File: src/rtl/fwd_pkg.sv
// Shared definitions for the execute-stage bypass controller: operand-select
// codes, tracker entry layout and a small helper for the MEM/WB code choice.
package fwd_pkg;

    localparam int REG_W = 5;
    localparam int SEL_W = 3;

    localparam logic [SEL_W-1:0] SEL_RF         = 3'b000;
    localparam logic [SEL_W-1:0] SEL_EXMEM_ALU  = 3'b001;
    localparam logic [SEL_W-1:0] SEL_MEMWB_ALU  = 3'b010;
    localparam logic [SEL_W-1:0] SEL_MEMWB_LOAD = 3'b011;
    localparam logic [SEL_W-1:0] SEL_WB_HOLD    = 3'b100;
    localparam logic [SEL_W-1:0] SEL_PC_IMM     = 3'b101;

    // One in-flight instruction as seen by the bypass logic.
    typedef struct packed {
        logic             valid;
        logic [REG_W-1:0] rd;
        logic             wr;
        logic             load;
    } trk_entry_t;

    // A producer two ahead delivers either its ALU result or its load data.
    function automatic logic [SEL_W-1:0] memwb_code(input logic is_load);
        return is_load ? SEL_MEMWB_LOAD : SEL_MEMWB_ALU;
    endfunction

endpackage

File: src/rtl/fwd_operand_cmp.sv
// Match/priority logic for one ALU operand: compares the decode source
// specifier against the three tracked producers, picks the youngest match
// and flags a load-use hazard when that youngest producer is a load in EX.
module fwd_operand_cmp
    import fwd_pkg::*;
(
    input  logic [REG_W-1:0] rs,
    input  logic             rs_used,
    input  logic             override,
    input  logic             s1_valid,
    input  logic [REG_W-1:0] s1_rd,
    input  logic             s1_wr,
    input  logic             s1_load,
    input  logic             s2_valid,
    input  logic [REG_W-1:0] s2_rd,
    input  logic             s2_wr,
    input  logic             s2_load,
    input  logic             s3_valid,
    input  logic [REG_W-1:0] s3_rd,
    input  logic             s3_wr,
    output logic [SEL_W-1:0] sel,
    output logic             load_hazard
);

    logic rs_live;
    logic match_s1;
    logic match_s2;
    logic match_s3;

    // x0 is hard-wired zero, so it is never a forwarding or stall source.
    assign rs_live  = rs_used & (rs != '0);
    assign match_s1 = rs_live & s1_valid & s1_wr & (s1_rd == rs);
    assign match_s2 = rs_live & s2_valid & s2_wr & (s2_rd == rs);
    assign match_s3 = rs_live & s3_valid & s3_wr & (s3_rd == rs);

    assign load_hazard = match_s1 & s1_load;

    // Youngest producer wins; PC/immediate override bypasses everything.
    always_comb begin
        sel = SEL_RF;
        if (override) begin
            sel = SEL_PC_IMM;
        end else if (match_s1) begin
            sel = SEL_EXMEM_ALU;
        end else if (match_s2) begin
            sel = memwb_code(s2_load);
        end else if (match_s3) begin
            sel = SEL_WB_HOLD;
        end
    end

endmodule

File: src/rtl/forward_select_unit.sv
// Execute-stage bypass controller. Tracks the destinations of the three
// instructions ahead of decode, registers the operand-select codes for the
// instruction entering EX and requests a one-cycle decode stall on load-use.
module forward_select_unit
    import fwd_pkg::*;
#(
    parameter int REG_ADDR_WIDTH = REG_W,
    parameter int SEL_WIDTH      = SEL_W
) (
    input  logic                      CLK,
    input  logic                      RST,
    input  logic                      PIPE_ADVANCE,
    input  logic                      FLUSH,
    input  logic                      ID_VALID,
    input  logic [REG_ADDR_WIDTH-1:0] ID_RS1,
    input  logic [REG_ADDR_WIDTH-1:0] ID_RS2,
    input  logic                      ID_RS1_USED,
    input  logic                      ID_RS2_USED,
    input  logic [REG_ADDR_WIDTH-1:0] ID_RD,
    input  logic                      ID_RD_WRITE,
    input  logic                      ID_IS_LOAD,
    input  logic                      ID_USE_PC,
    input  logic                      ID_USE_IMM,
    output logic [SEL_WIDTH-1:0]      SEL_A,
    output logic [SEL_WIDTH-1:0]      SEL_B,
    output logic                      EX_VALID,
    output logic                      STALL
);

    // Tracker: EX and MEM keep the full entry, WB never needs the load flag.
    trk_entry_t       ex_p1;
    trk_entry_t       mem_p2;
    logic             wb_valid_p3;
    logic [REG_W-1:0] wb_rd_p3;
    logic             wb_wr_p3;

    logic [SEL_WIDTH-1:0] sel_a_p1;
    logic [SEL_WIDTH-1:0] sel_b_p1;

    trk_entry_t       id_entry_p0;
    logic [SEL_W-1:0] sel_a_p0;
    logic [SEL_W-1:0] sel_b_p0;
    logic             haz_a_p0;
    logic             haz_b_p0;
    logic             issue_p0;

    // ---- decode stage (p0): compare against tracker as it stands ----
    assign id_entry_p0 = '{valid: 1'b1, rd: ID_RD, wr: ID_RD_WRITE, load: ID_IS_LOAD};

    fwd_operand_cmp u_cmp_a (
        .rs          (ID_RS1),
        .rs_used     (ID_RS1_USED),
        .override    (ID_USE_PC),
        .s1_valid    (ex_p1.valid),
        .s1_rd       (ex_p1.rd),
        .s1_wr       (ex_p1.wr),
        .s1_load     (ex_p1.load),
        .s2_valid    (mem_p2.valid),
        .s2_rd       (mem_p2.rd),
        .s2_wr       (mem_p2.wr),
        .s2_load     (mem_p2.load),
        .s3_valid    (wb_valid_p3),
        .s3_rd       (wb_rd_p3),
        .s3_wr       (wb_wr_p3),
        .sel         (sel_a_p0),
        .load_hazard (haz_a_p0)
    );

    // An immediate operand B never reads rs2, so it cannot cause a hazard.
    fwd_operand_cmp u_cmp_b (
        .rs          (ID_RS2),
        .rs_used     (ID_RS2_USED & ~ID_USE_IMM),
        .override    (ID_USE_IMM),
        .s1_valid    (ex_p1.valid),
        .s1_rd       (ex_p1.rd),
        .s1_wr       (ex_p1.wr),
        .s1_load     (ex_p1.load),
        .s2_valid    (mem_p2.valid),
        .s2_rd       (mem_p2.rd),
        .s2_wr       (mem_p2.wr),
        .s2_load     (mem_p2.load),
        .s3_valid    (wb_valid_p3),
        .s3_rd       (wb_rd_p3),
        .s3_wr       (wb_wr_p3),
        .sel         (sel_b_p0),
        .load_hazard (haz_b_p0)
    );

    // A flushed decode instruction is dead anyway, so it must not stall.
    assign STALL    = ID_VALID & ~FLUSH & (haz_a_p0 | haz_b_p0);
    assign issue_p0 = ID_VALID & ~STALL & ~FLUSH;

    // ---- EX/MEM/WB stages (p1..p3): shift tracker and capture select codes ----
    always_ff @(posedge CLK) begin
        if (!RST) begin
            ex_p1.valid  <= 1'b0;
            mem_p2.valid <= 1'b0;
            wb_valid_p3  <= 1'b0;
            sel_a_p1     <= SEL_RF;
            sel_b_p1     <= SEL_RF;
        end else if (PIPE_ADVANCE) begin
            wb_valid_p3 <= mem_p2.valid;
            wb_rd_p3    <= mem_p2.rd;
            wb_wr_p3    <= mem_p2.wr;
            mem_p2      <= ex_p1;
            if (FLUSH) begin
                mem_p2.valid <= 1'b0;
            end
            if (issue_p0) begin
                ex_p1    <= id_entry_p0;
                sel_a_p1 <= sel_a_p0;
                sel_b_p1 <= sel_b_p0;
            end else begin
                ex_p1.valid <= 1'b0;
                sel_a_p1    <= SEL_RF;
                sel_b_p1    <= SEL_RF;
            end
        end
    end

    assign SEL_A    = sel_a_p1;
    assign SEL_B    = sel_b_p1;
    assign EX_VALID = ex_p1.valid;

endmodule

File: config.mk
export PLATFORM = ihp-sg13g2
export DESIGN_NAME = forward_select_unit
export DESIGN_NICKNAME = d
export VERILOG_FILES = /design/src/rtl/fwd_pkg.sv /design/src/rtl/fwd_operand_cmp.sv /design/src/rtl/forward_select_unit.sv
export SDC_FILE = /design/constraint.sdc
export NUM_CORES = 1
export LEC_CHECK = 0
export BUFFER_PORTS_ARGS = -buffer_cell sg13g2_buf_2
export CORE_MARGIN = 24
export CORE_UTILIZATION = 50
export DETAILED_ROUTE_END_ITERATION = 8
export PLACE_DENSITY_LB_ADDON = 0.08
export SLEW_MARGIN = 20
export SYNTH_ARGS = -nofsm -noshare
export SYNTH_HDL_FRONTEND = slang
export SYNTH_SLANG_ARGS = --single-unit
File: constraint.sdc
create_clock -name CLK -period 3.6 [get_ports CLK]
set_input_delay 1.08 -clock CLK [delete_from_list [all_inputs] [get_ports CLK]]
set_output_delay 1.08 -clock CLK [all_outputs]
set_load 0.02 [all_outputs]
==> qor.csv, run 1 <==
stage,metric,value,unit
clock_tree,TritonCTS clock tree,built,
cells_and_area,Multi-input gate area,1380,um^2
hold_path,HP Start,SEL_B[1],
setup_path,CP max stage delay,210,ps
cells_and_area,Filler Cells Inserted,291,
setup_path,number of buffers and inverters on the critical path,2,
global_route,first-pass GRT wire length,8230,um
global_route,largest net degree at the start of global routing,9,
timing,Fin. Hold Viols,0,
synthesis,Gate Count Post-Synth,143,
floorplanning,die height,124,um
cells_and_area,final core occ,0.642,
cells_and_area,ANT cells,0,
clock_tree,Num CTS Buffers,9,
cells_and_area,Seq. cell area,1420,um^2
synthesis,cell taking the most area after synthesis,dfrbpq_1,
clock_tree,CTS root buf,buf_4,
drt,DRT iter0 DRCs,65,
drt,Metal2 wire length,3100,um
hold_path,worst hold path type,flip-flop to flip-flop,
cells_and_area,Nets,240,
synthesis,Synth area leaders,"dfrbpq_1, mux2_1, xnor2_1, xor2_1, o21ai_1",
setup_path,Worst setup SP type,input port,
drt,final wirelength,5310,um
synthesis,Cell variety after synth,27,
setup_path,Register-to-Register Path Depth,6,
floorplanning,Tapcells,0,
clock_tree,post_cts resized,0,
drt,Final ANT Viol Nets,0,
setup_path,CP required,2520,ps
power_and_ir_drop,Pwr per Cell Area,252,nW/um^2
run_status,status,"finished, final reports clean",
setup_path,CP Max Fanout,4,
global_route,Tot GR Track Use,0.0502,
synthesis,most frequent cell after synthesis,dfrbpq_1,
timing,final setup violation count,0,
timing,clk_skew,5.05,ps
timing,final setup TNS,0,ps
timing,worst-margin pin slew,306,ps
cells_and_area,Synth-to-Final Area Change,22.0,%
global_route,initial antenna violation count,0,
setup_path,Worst R2R End,ex_p1[4],
floorplanning,Placement Rows,19,
drt,Vias,1157,
global_route,GRT overflow,0,
floorplanning,Die Area,15300,um^2
synthesis,synth warn,1,
drt,Via density,5.38,
hold_path,Hold Path End,SEL_B[1],
clock_tree,H-tree levels,3,
cells_and_area,share of cells above drive strength 1,0.219,
floorplanning,initial core utilization,0.527,
setup_path,"delay-heaviest family, CP",simple AND/OR/NAND/NOR gates,
timing,min Tclk post-route,3110,ps
timing,FMAX,322,MHz
drt,drt drc,0,
drt,Metal4 WL,81,um
synthesis,syn_area_per_cell,19.9,um^2
timing,pins over their slew limit,0,
setup_path,crit-path cells,"buf_2, or4_1, o21ai_1, nor4_2, o21ai_1, nor2_1, buf_2",
synthesis,Synth Flop Type,dfrbpq_1,
setup_path,Worst Path Arrival,2030,ps
timing,Slew Limit Headroom,0.878,
setup_path,origin of the critical flop-to-flop path,ex_p1[6],
synthesis,"Seq/Total Area, Yosys",0.498,
clock_tree,clock buffer depth,2,
job,maxcap violations,0,
timing,max-fanout violation count,0,
clock_tree,Worst-Skew Late Latency,210,ps
drt,Metal3 wire len,2130,um
synthesis,post-synth top area share,0.498,
placement,DP HPWL,4380,um
hold_path,number of cells on the worst hold path,2,
clock_tree,Post-CTS Hold Fix Bufs,0,
clock_tree,CTS Sinks,29,
setup_path,slowest CP cell,or4_1,
power_and_ir_drop,peak supply drop,0.00217,V
setup_path,WS Path Type,input port to output pin,
floorplanning,# IOs,34,
drt,Routed WL per cell,24.7,um
synthesis,Synth Register Bits,29,
power_and_ir_drop,P_leak,0.136,uW
drt,DRT Pass-1 Iters,4,
clock_tree,"Reg clk slew, reported paths",30,ps
placement,GPL Wtd Cong,0.483,
placement,IO buf count,33,
global_route,vias in the first global route,1212,
floorplanning,core area,5410,um^2
synthesis,mapped cell area,2850,um^2
setup_path,CP Capture Type,output pin,
timing,RSZ-0062 raised after global routing,no,
clock_tree,Post-CTS Setup Bufs,0,
timing,final worst-path cycle share,0.864,
floorplanning,Die Wd,124,um
synthesis,Post-synth top cells,"dfrbpq_1, xnor2_1, mux2_1, o21ai_1, nand2_1",
setup_path,"reg-to-reg slack, setup",2190,ps
cell families (layout without fill, tap and decap cells):
kind of cell | Yosys count | in the layout | share of synthesized area
other cells | 1 | 29 | 0.00255
mux | 20 | 20 | 0.127
buf+inv | 4 | 48 | 0.0146
compound gates | 14 | 14 | 0.0458
simple gates | 45 | 45 | 0.158
flops | 29 | 29 | 0.498
xor+xnor | 30 | 30 | 0.153
cells in the final DEF (no fill, tap or decap), drive strengths merged:
master	netlist	final
o21ai	11	11
a21o	1	1
nand2	11	11
nor2	5	5
nor4	5	5
inv	2	5
tiehi	1	29
nand2b	3	3
nor3	2	2
mux2	20	20
a21oi	2	2
nand3	1	1
xnor2	22	22
dfrbpq	29	29
and2	3	3
or4	3	3
nand4	6	6
or3	1	1
or2	1	1
buf	2	43
nor2b	3	3
nand3b	1	1
xor2	8	8
layout make-up:
type | count | area share
Clock inverter | 3 | 0.00470
Inverter | 2 | 0.00313
Multi-Input combinational cell | 109 | 0.397
Tie cell | 29 | 0.0605
Sequential cell | 29 | 0.409
Timing Repair Buffer | 34 | 0.0882
Clock buffer | 9 | 0.0376
tightest hold or removal path, cell delays in order (launching register included):
cell and delay (ps):
dfrbpq_1 180, nand2_1 40, o21ai_1 40
power by group:
group	internal, uW	total (uW)	switching (uW)
Clock	93.6	168	74.0
Sequential	525	576	51.2
Combinational	81.3	131	49.4
registers in the layout, indices dropped and copies added (netlist names):
name	cells
EX_VALID	1
SEL_A	3
SEL_B	3
ex_p1	7
mem_p2	8
wb_rd_p3	5
wb_valid_p3	1
wb_wr_p3	1
per-layer routing:
metal   up-vias  track usage  part of all wire
Metal1      639            -                 -
Metal2      500        0.137              0.58
Metal3       18       0.0714              0.40
Metal5        -            0                 0
Metal4        0            0             0.015
stage by stage:
step	hold WS [ps]	power, uW	setup slack, ps	instance area [um^2]	std cells
final	283	875	491	3480	215
after CTS	287	882	479	3480	215
after global routing	298	918	344	3480	215
after detailed placement	276	711	482	3330	203
after floorplan	292	664	737	3050	171
after global placement	272	705	530	3330	203
worst max-delay path by stage:
stage,to,slack [ps],cells after the start,startpoint
floorplan,STALL,740,5,ID_RS1[0]
global placement,STALL,530,7,ID_RS1[0]
detailed placement,STALL,480,7,ID_RS1[4]
CTS,STALL,480,7,ID_RS1[4]
global route,STALL,340,7,ID_RS1[4]
finish,STALL,490,7,ID_RS1[4]
(Power assumes the default switching activity.)
==> inputs of run 2 (changes only) <==
--- a/config.mk
+++ b/config.mk
@@ -7,8 +7,9 @@
 export LEC_CHECK = 0
 export BUFFER_PORTS_ARGS = -buffer_cell sg13g2_buf_2
 export CORE_MARGIN = 24
-export CORE_UTILIZATION = 50
+export CORE_UTILIZATION = 44
 export DETAILED_ROUTE_END_ITERATION = 8
+export MAX_ROUTING_LAYER = Metal4
 export PLACE_DENSITY_LB_ADDON = 0.08
 export SLEW_MARGIN = 20
 export SYNTH_ARGS = -nofsm -noshare
==> run 2 against run 1 <==
  * First-iteration DRC count increased by 3.1%
  * Worst hold slack got worse by 2.5 ps
  * Routed wire length decreased by 1.4%
  * Die area increased by 8.2%
  * Clock skew about the same
  * Power about the same
  * Cell count unchanged
  * Clock power about the same
  * Setup slack improved by 3.5 ps
  * Sequential power about the same
==> qor.csv, run 2 (same netlist as run 1, synthesis figures left out) <==
stage,metric,value,unit,change
setup_path,Register-to-Register Path Depth,6,,unchanged
cells_and_area,Nets,240,,unchanged
power_and_ir_drop,internal power,700,uW,about the same
cells_and_area,share of cells above drive strength 1,0.219,,unchanged
timing,RSZ-0062 raised after global routing,no,,
clock_tree,CTS Sinks,29,,unchanged
timing,pins over their slew limit,0,,unchanged
drt,Final ANT Viol Nets,0,,unchanged
setup_path,CP Max Fanout,4,,unchanged
cells_and_area,"leading cell type in the layout, fill and taps excluded",buf_2,,
clock_tree,Post-CTS Hold Fix Bufs,0,,unchanged
timing,final worst-path cycle share,0.863,,-0.000961
clock_tree,TritonCTS clock tree,built,,
floorplanning,# IOs,34,,unchanged
global_route,initial antenna violation count,0,,unchanged
drt,Metal2 wire length,2880,um,-6.8%
placement,DP HPWL,4280,um,-2.3%
cells_and_area,Synth-to-Final Area Change,22.0,%,unchanged
hold_path,HP Start,SEL_A[1],,
clock_tree,Worst-Skew Late Latency,220,ps,about the same
setup_path,"reg-to-reg slack, setup",2150,ps,-40 ps
drt,Via density,5.36,,-0.35%
run_status,status,"finished, final reports clean",,
placement,IO buf count,33,,unchanged
cells_and_area,Top Registers,"mem_p2 (8), ex_p1 (7), wb_rd_p3 (5)",,
power_and_ir_drop,combinational power share,0.148,,-0.002
setup_path,WS Path Type,input port to output pin,,
cells_and_area,ANT cells,0,,unchanged
drt,Vias,1153,,-0.35%
setup_path,Worst Path Arrival,2030,ps,about the same
clock_tree,"Reg clk slew, reported paths",30,ps,about the same
drt,final wirelength,5230,um,-1.4%
power_and_ir_drop,Pwr per Cell Area,252,nW/um^2,about the same
global_route,largest net degree at the start of global routing,9,,unchanged
cells_and_area,"Most flops, register",mem_p2,,
setup_path,CP Capture Type,output pin,,
drt,Metal3 wire len,2110,um,-0.99%
timing,max-fanout violation count,0,,unchanged
drt,Metal4 WL,241,um,+200%
setup_path,origin of the critical flop-to-flop path,ex_p1[6],,
drt,DRT iter0 DRCs,67,,+3.1%
timing,Fin. Hold Viols,0,,unchanged
setup_path,Worst R2R End,ex_p1[1],,
drt,drt drc,0,,unchanged
setup_path,Worst setup SP type,input port,,
power_and_ir_drop,sequential power share,0.656,,-0.003
floorplanning,die height,128,um,+4.0%
timing,FMAX,322,MHz,+0.11%
placement,dpl ws,508,ps,+26.7 ps
placement,GPL Wtd Cong,0.572,,+18%
timing,final setup TNS,0,ps,unchanged
global_route,vias in the first global route,1208,,-0.33%
placement,placed cell area,3330,um^2,unchanged
drt,DRT Pass-1 Iters,4,,unchanged
clock_tree,Num CTS Buffers,9,,unchanged
job,maxcap violations,0,,unchanged
clock_tree,H-tree levels,3,,unchanged
timing,clk_skew,5.38,ps,+0.328 ps
timing,final setup violation count,0,,unchanged
power_and_ir_drop,clock share of power,0.196,,+0.004
clock_tree,Post-CTS Setup Bufs,0,,unchanged
floorplanning,Die Area,16500,um^2,+8.2%
clock_tree,CTS root buf,buf_4,,
floorplanning,Tapcells,0,,unchanged
floorplanning,initial core utilization,0.470,,-0.0563
timing,Slew Limit Headroom,0.888,,+0.00974
hold_path,number of cells on the worst hold path,2,,unchanged
cells_and_area,max FFs per register,8,,unchanged
global_route,Tot GR Track Use,0.0651,,+0.0149
cells_and_area,cell area after layout,3480,um^2,unchanged
power_and_ir_drop,Psw,175,uW,+0.39%
global_route,first-pass GRT wire length,7880,um,-4.2%
power_and_ir_drop,sw frac,0.200,,+0.000622
floorplanning,Die Wd,128,um,+4.0%
power_and_ir_drop,peak supply drop,0.00261,V,+20%
floorplanning,core area,6060,um^2,+12%
cells_and_area,Seq. cell area,1420,um^2,unchanged
timing,PnR worst setup slack,495,ps,+3.46 ps
cells_and_area,Filler Cells Inserted,354,,+22%
timing,min Tclk post-route,3110,ps,-3.46 ps
clock_tree,post_cts resized,0,,unchanged
drt,Routed WL per cell,24.3,um,-1.4%
power_and_ir_drop,P_leak,0.174,uW,+28%
setup_path,CP required,2520,ps,about the same
hold_path,worst hold path type,flip-flop to flip-flop,,
clock_tree,clock buffer depth,2,,unchanged
floorplanning,Placement Rows,20,,+1
placement,dpl cells,203,,unchanged
global_route,GRT overflow,0,,unchanged
cells_and_area,Multi-input gate area,1380,um^2,unchanged
cells_and_area,most frequent cells in the layout,"buf_2, dfrbpq_1, tiehi",,
cells_and_area,fin cells,215,,unchanged
timing,worst-margin pin slew,281,ps,-24.4 ps
drt,top layer used by detailed routing,Metal4,,
hold_path,Hold Path End,SEL_A[1],,
==> run 2: cell type report <==
class,instances,share of cell area
timing repair buffer,34,0.0882
clock inverter,3,0.00470
tie,29,0.0605
sequential,29,0.409
clock buffer,9,0.0376
inverter,2,0.00313
multi-input combinational,109,0.397
==> run 2: through the flow <==
step                hold slack (ps)  power (uW)   util
global placement                272         705  0.549
detailed placement              275         709  0.549
global route                    298         919  0.574
finish                          281         875  0.574
floorplan                       292         664      -
CTS                             288         883  0.574
==> run 2: worst max path at each step <==
stage / from / end / slack, ps
after floorplan: ID_RS1[0] / STALL / 740
after global placement: ID_RS1[0] / STALL / 520
after detailed placement: ID_RS1[0] / STALL / 510
after CTS: ID_RS1[0] / STALL / 510
after global routing: ID_RS1[0] / STALL / 420
final: ID_RS1[4] / STALL / 490
==> run 2: worst max-delay path, stage by stage <==
cell	delay [ps]
buf_2	80
xnor2_1	100
nand4_1	190
nor4_2	240
o21ai_1	150
nor2_1	70
buf_2	110
==> run 2: power by group through the flow <==
| stage | Combinational, uW | Clock [uW] | Sequential [uW] |
|---|---|---|---|
| after floorplan | 101 | 0 | 563 |
| after global placement | 126 | 0 | 579 |
| after detailed placement | 128 | 0 | 581 |
| after CTS | 129 | 177 | 577 |
| after global routing | 144 | 192 | 583 |
| final | 130 | 171 | 574 |
==> run 2: routing by layer <==
metal   global-route usage  vias up
Metal5                   -        -
Metal4             0.00344        0
Metal3              0.0687       32
Metal2               0.122      483
Metal1                   -      638
